==> src/rtl/data_ram_arb_pkg.sv <==
// Shared types for the data RAM arbiter: grant states, master ids
// and the round-robin grant decision used on every clock edge.
package data_ram_arb_pkg;

    typedef enum logic [1:0] {
        IDLE = 2'd0,
        ACC0 = 2'd1,
        ACC1 = 2'd2
    } state_e;

    localparam logic M0 = 1'b0;
    localparam logic M1 = 1'b1;

    // Pick the next owner from live requests. On a tie the master
    // that was not granted last goes next, so neither can starve.
    function automatic state_e next_grant(
        input logic req0,
        input logic req1,
        input logic last_grant
    );
        state_e g;
        g = IDLE;
        if (req0 && req1) begin
            g = (last_grant == M0) ? ACC1 : ACC0;
        end else if (req0) begin
            g = ACC0;
        end else if (req1) begin
            g = ACC1;
        end
        return g;
    endfunction

endpackage

==> src/rtl/data_ram_arbiter.sv <==
// Two-master round-robin arbiter in front of a single-port data RAM.
// Ports: m0_* (CPU) and m1_* (loader/debug) Avalon-style slaves with
// waitrequest; ram_* master port to the RAM (combinational read);
// protocol_error is a sticky flag for read+write issued together.
module data_ram_arbiter
    import data_ram_arb_pkg::*;
#(
    parameter int ADDR_W = 32,
    parameter int DATA_W = 32
) (
    input  logic              clk,
    input  logic              reset,
    input  logic [ADDR_W-1:0] m0_address,
    input  logic              m0_read,
    input  logic              m0_write,
    input  logic [DATA_W-1:0] m0_writedata,
    output logic              m0_waitrequest,
    output logic [DATA_W-1:0] m0_readdata,
    input  logic [ADDR_W-1:0] m1_address,
    input  logic              m1_read,
    input  logic              m1_write,
    input  logic [DATA_W-1:0] m1_writedata,
    output logic              m1_waitrequest,
    output logic [DATA_W-1:0] m1_readdata,
    output logic [ADDR_W-1:0] ram_address,
    output logic              ram_read,
    output logic              ram_write,
    output logic [DATA_W-1:0] ram_writedata,
    input  logic [DATA_W-1:0] ram_readdata,
    output logic              protocol_error
);

    state_e state_q, state_d;
    logic   last_grant_q, last_grant_d;
    logic   protocol_error_q, protocol_error_d;

    logic req0, req1;
    logic rr_last;

    assign req0 = m0_read | m0_write;
    assign req1 = m1_read | m1_write;

    always_ff @(posedge clk or posedge reset) begin
        if (reset) begin
            state_q          <= IDLE;
            last_grant_q     <= M1;
            protocol_error_q <= 1'b0;
        end else begin
            state_q          <= state_d;
            last_grant_q     <= last_grant_d;
            protocol_error_q <= protocol_error_d;
        end
    end

    always_comb begin
        state_d          = state_q;
        last_grant_d     = last_grant_q;
        protocol_error_d = protocol_error_q;
        rr_last          = last_grant_q;

        m0_waitrequest = 1'b1;
        m1_waitrequest = 1'b1;
        m0_readdata    = '0;
        m1_readdata    = '0;
        ram_address    = '0;
        ram_read       = 1'b0;
        ram_write      = 1'b0;
        ram_writedata  = '0;

        unique case (state_q)
            ACC0: begin
                m0_waitrequest = 1'b0;
                m0_readdata    = ram_readdata;
                ram_address    = m0_address;
                ram_writedata  = m0_writedata;
                // Write wins when both commands are raised together.
                ram_write      = m0_write;
                ram_read       = m0_read & ~m0_write;
                if (m0_read && m0_write) begin
                    protocol_error_d = 1'b1;
                end
                last_grant_d = M0;
                rr_last      = M0;
            end
            ACC1: begin
                m1_waitrequest = 1'b0;
                m1_readdata    = ram_readdata;
                ram_address    = m1_address;
                ram_writedata  = m1_writedata;
                ram_write      = m1_write;
                ram_read       = m1_read & ~m1_write;
                if (m1_read && m1_write) begin
                    protocol_error_d = 1'b1;
                end
                last_grant_d = M1;
                rr_last      = M1;
            end
            default: begin
            end
        endcase

        // Treating the current owner as "last" yields: other master
        // first, then back-to-back for the owner, else idle.
        state_d = next_grant(req0, req1, rr_last);
    end

    assign protocol_error = protocol_error_q;

endmodule

==> config.mk <==
export PLATFORM = ihp-sg13g2
export DESIGN_NAME = data_ram_arbiter
export DESIGN_NICKNAME = d
export VERILOG_FILES = /design/src/rtl/data_ram_arb_pkg.sv /design/src/rtl/data_ram_arbiter.sv
export SDC_FILE = /design/constraint.sdc
export NUM_CORES = 1
export LEC_CHECK = 0
export BUFFER_PORTS_ARGS = -buffer_cell sg13g2_buf_2
export CAP_MARGIN = 5
export CELL_PAD_IN_SITES_DETAIL_PLACEMENT = 1
export CELL_PAD_IN_SITES_GLOBAL_PLACEMENT = 1
export CORE_ASPECT_RATIO = 0.9
export CORE_MARGIN = 20
export CORE_UTILIZATION = 15
export CTS_CLUSTER_SIZE = 5
export DETAILED_ROUTE_END_ITERATION = 6
export PLACE_DENSITY_LB_ADDON = 0.05
export SYNTH_ARGS = -nofsm -noshare
export SYNTH_HDL_FRONTEND = slang
export SYNTH_SLANG_ARGS = --single-unit
==> constraint.sdc <==
create_clock -name clk -period 1 [get_ports clk]
set_clock_uncertainty 0.05 [all_clocks]
set_input_delay 0.2 -clock clk [delete_from_list [all_inputs] [get_ports clk]]
set_output_delay 0.2 -clock clk [all_outputs]
set_load 0.02 [all_outputs]
==> impl_metrics.csv <==
group,metric,value,unit
sta,fmax,0.814,GHz
placed_design,portBuffers,298,
setup_path,r2r_end,"state_q[0]$_DFF_PP0_",
detailed_routing,routed_wirelength,17.9,mm
sta,fin_ws,-0.229,ns
final_layout,antennaDiodeCount,0,
setup_path,crit_start,"state_q[1]$_DFF_PP0_",
grt,grt.total_usage,8.16,%
power,finalPower,8.86,mW
status,violations,"setup timing",
setup_path,start_kind,"flip-flop",
placed_design,place_inst,554,
sta,fin_crit_sh,123,%
synth,syn_avg_cell_area,9.52,um^2
clock_network,h-tree-depth,1,
synth,ys.warnings.count,1,
clock_network,numCtsBuffers,3,
grt,grt_max_degree,9,
setup_path,crit_fanout,6,
run,drv_cap,0,
final_layout,area_delta_synth_final,217,%
final_layout,final_cell_mix,"buf_2 (222), buf_8 (102), inv_1 (65), a22oi_1 (65), and2_1 (59)",
detailed_routing,routedWlPerCell,31.6,um
synth,synth_seq_area_share,8.62,%
floorplanning,die_x,170,um
setup_path,arrival,0.98,ns
detailed_routing,viasPerCell,4.70,
setup_path,rrSetupSlack,0.03,ns
synth,synth-seq-cells,4,
detailed_routing,drtPass1Iterations,4,
floorplanning,die_h,157,um
detailed_routing,vias,2663,
synth,synthCells,239,
synth,synth_fp_nets,405,
min_path,holdPathStages,3,
grt,grt_pass1_wl,23.4,mm
sta,setup_violations,132,
detailed_routing,postRouteAntennaNets,0,
synth,syn_area,0.00228,mm^2
clock_network,clkLatencyLatePin,0.15,ns
power,ir_worst_vdd,19.7,mV
floorplanning,rows,30,
setup_path,r2r_cells,7,
clock_network,cts_buffer_depth,2,
final_layout,layout.cells.non_filler,566,
sta,rsz0062_at_grt,"yes",
setup_path,required,0.75,ns
floorplanning,initial_core_util,15.5,%
setup_path,cp-end-kind,"primary output",
sta,final_hold_viol_count,0,
final_layout,final_common_cell,"buf_2",
min_path,hp-start,"m0_read",
power,p_leak,518,nW
clock_network,hold_buffers,0,
final_layout,fin_nets,734,
setup_path,crit_type,"flip-flop to primary output",
detailed_routing,post-route-drc-count,0,
floorplanning,dieArea,0.0266,mm^2
grt,antenna_found_initial,0,
synth,yosysUniqueCellTypes,18,
power,clkPwrFrac,1.7,%
floorplanning,n_tap_cell,0,
grt,grt_pass1_vias,2797,
sta,slew_headroom,95.3,%
placed_design,dpl.hpwl,15.5,mm
power,power_frac_seq,3.5,%
detailed_routing,drt_iter0_markers,92,
min_path,hold_class,"primary input to flip-flop",
sta,worstMarginPinSlew,0.117,ns
status,outcome,"finished with violations",
min_path,hold-path-endpoint,"state_q[0]$_DFF_PP0_",
placed_design,finalWeightedCongestion,0.621,
floorplanning,core,0.0147,mm^2
power,power.density,1230,mW/mm^2
clock_network,cts_tree,"built",
synth,ys_area,0.00227,mm^2
clock_network,cts.clk_slew.worst_paths,0.03,ns
setup_path,worstReg2RegStart,"state_q[1]$_DFF_PP0_",
clock_network,cts_sinks,4,
grt,grt-ovfl-total,0,
sta,slew_violations,0,
sta,drv_fanout,0,
power,p_int,5.34,mW
sta,fin_crit,1.23,ns
clock_network,root_buffer,"buf_4",
final_layout,drive_gt1_share,63.1,%
floorplanning,io_pins,299,
power,power_switching,3.52,mW
power,switching_share,39.7,%
power,comb_power_share,94.8,%
==> cells in the mapped netlist <==
cell	number	area, um^2
inv_1	67	365
buf_8	2	47.2
nor2_1	3	21.8
and2_1	64	581
or2_1	1	9.07
dfrbpq_1	4	196
a22oi_1	65	705
nand2_1	2	14.5
nor2b_2	2	25.4
a21o_1	1	12.7
nand3_1	2	18.1
nand3b_1	2	25.4
buf_2	12	109
buf_1	1	7.26
buf_4	7	102
a21oi_1	2	18.1
o21ai_1	1	9.07
inv_2	1	7.26
==> how the worst max path moves through the flow <==
stage | end | cells after the start
finish | ram_writedata[11] | 7
global route | ram_writedata[11] | 7
CTS | ram_writedata[4] | 7
detailed placement | m1_readdata[8] | 6
global placement | ram_writedata[17] | 6
floorplan | ram_read | 5
==> final cells by class <==
class	instances	area [um^2]
inverters	68	379
flip-flops and latches	4	198
fillers	1067	7480
multi-input cells	145	1460
clock buffers	3	43.5
repair buffers	346	5130
==> flip-flops by register name (all words and copies together) (netlist names) <==
signal          count
last_grant_q        1
protocol_error      1
state_q             2
==> kinds of logic after synthesis <==
kind of cell	Yosys count	share of synthesized area, %
buffers and inverters	90	28.0
flip-flops	4	8.62
AO/OA/AOI/OAI	69	32.8
AND/OR/NAND/NOR	76	30.6
==> critical path: stages (launching register included) <==
cell,delay (ns)
dfrbpq_1,0.18
nor2b_2,0.14
buf_8,0.11
buf_8,0.07
buf_8,0.06
a22oi_1,0.08
inv_1,0.08
buf_8,0.09
==> timing repair <==
| action | CTS | global route |
|---|---|---|
| endpoints found under the setup margin | 132 | 132 |
| pin swaps | 36 | 47 |
| setup buffers | 5 | 6 |
| resized for setup | 79 | 63 |
==> per-layer routing <==
metal	vias to the layer above	GRT usage, %	wire length, um
Metal5	-	0	0
Metal4	0	0	141
Metal3	22	11.9	7200
Metal2	1214	22.1	10600
Metal1	1427	-	-
==> power by group through the flow <==
| stage | Combinational, mW | Clock, mW | Sequential (mW) |
|---|---|---|---|
| after global placement | 5.52 | 0 | 0.309 |
| after global routing | 8.85 | 0.165 | 0.319 |
| after floorplan | 2.86 | 0 | 0.310 |
| after CTS | 7.26 | 0.155 | 0.314 |
| after detailed placement | 5.56 | 0 | 0.311 |
| final | 8.40 | 0.151 | 0.314 |
==> per-stage QoR <==
stage	worst slack (ns)	hold WS, ns	utilization [%]	TNS [ns]	instance area, um^2
finish	-0.229	0.217	49.1	-21.18	7220
global placement	-0.0504	0.236	36.3	-1.74	5330
global route	-0.293	0.223	49.1	-28.55	7220
floorplan	0.0373	0.218	-	0	2280
CTS	-0.221	0.209	44.0	-24.24	6460
detailed placement	-0.192	0.236	36.3	-4.74	5340
No activity file was read; power rests on OpenSTA's default activity.
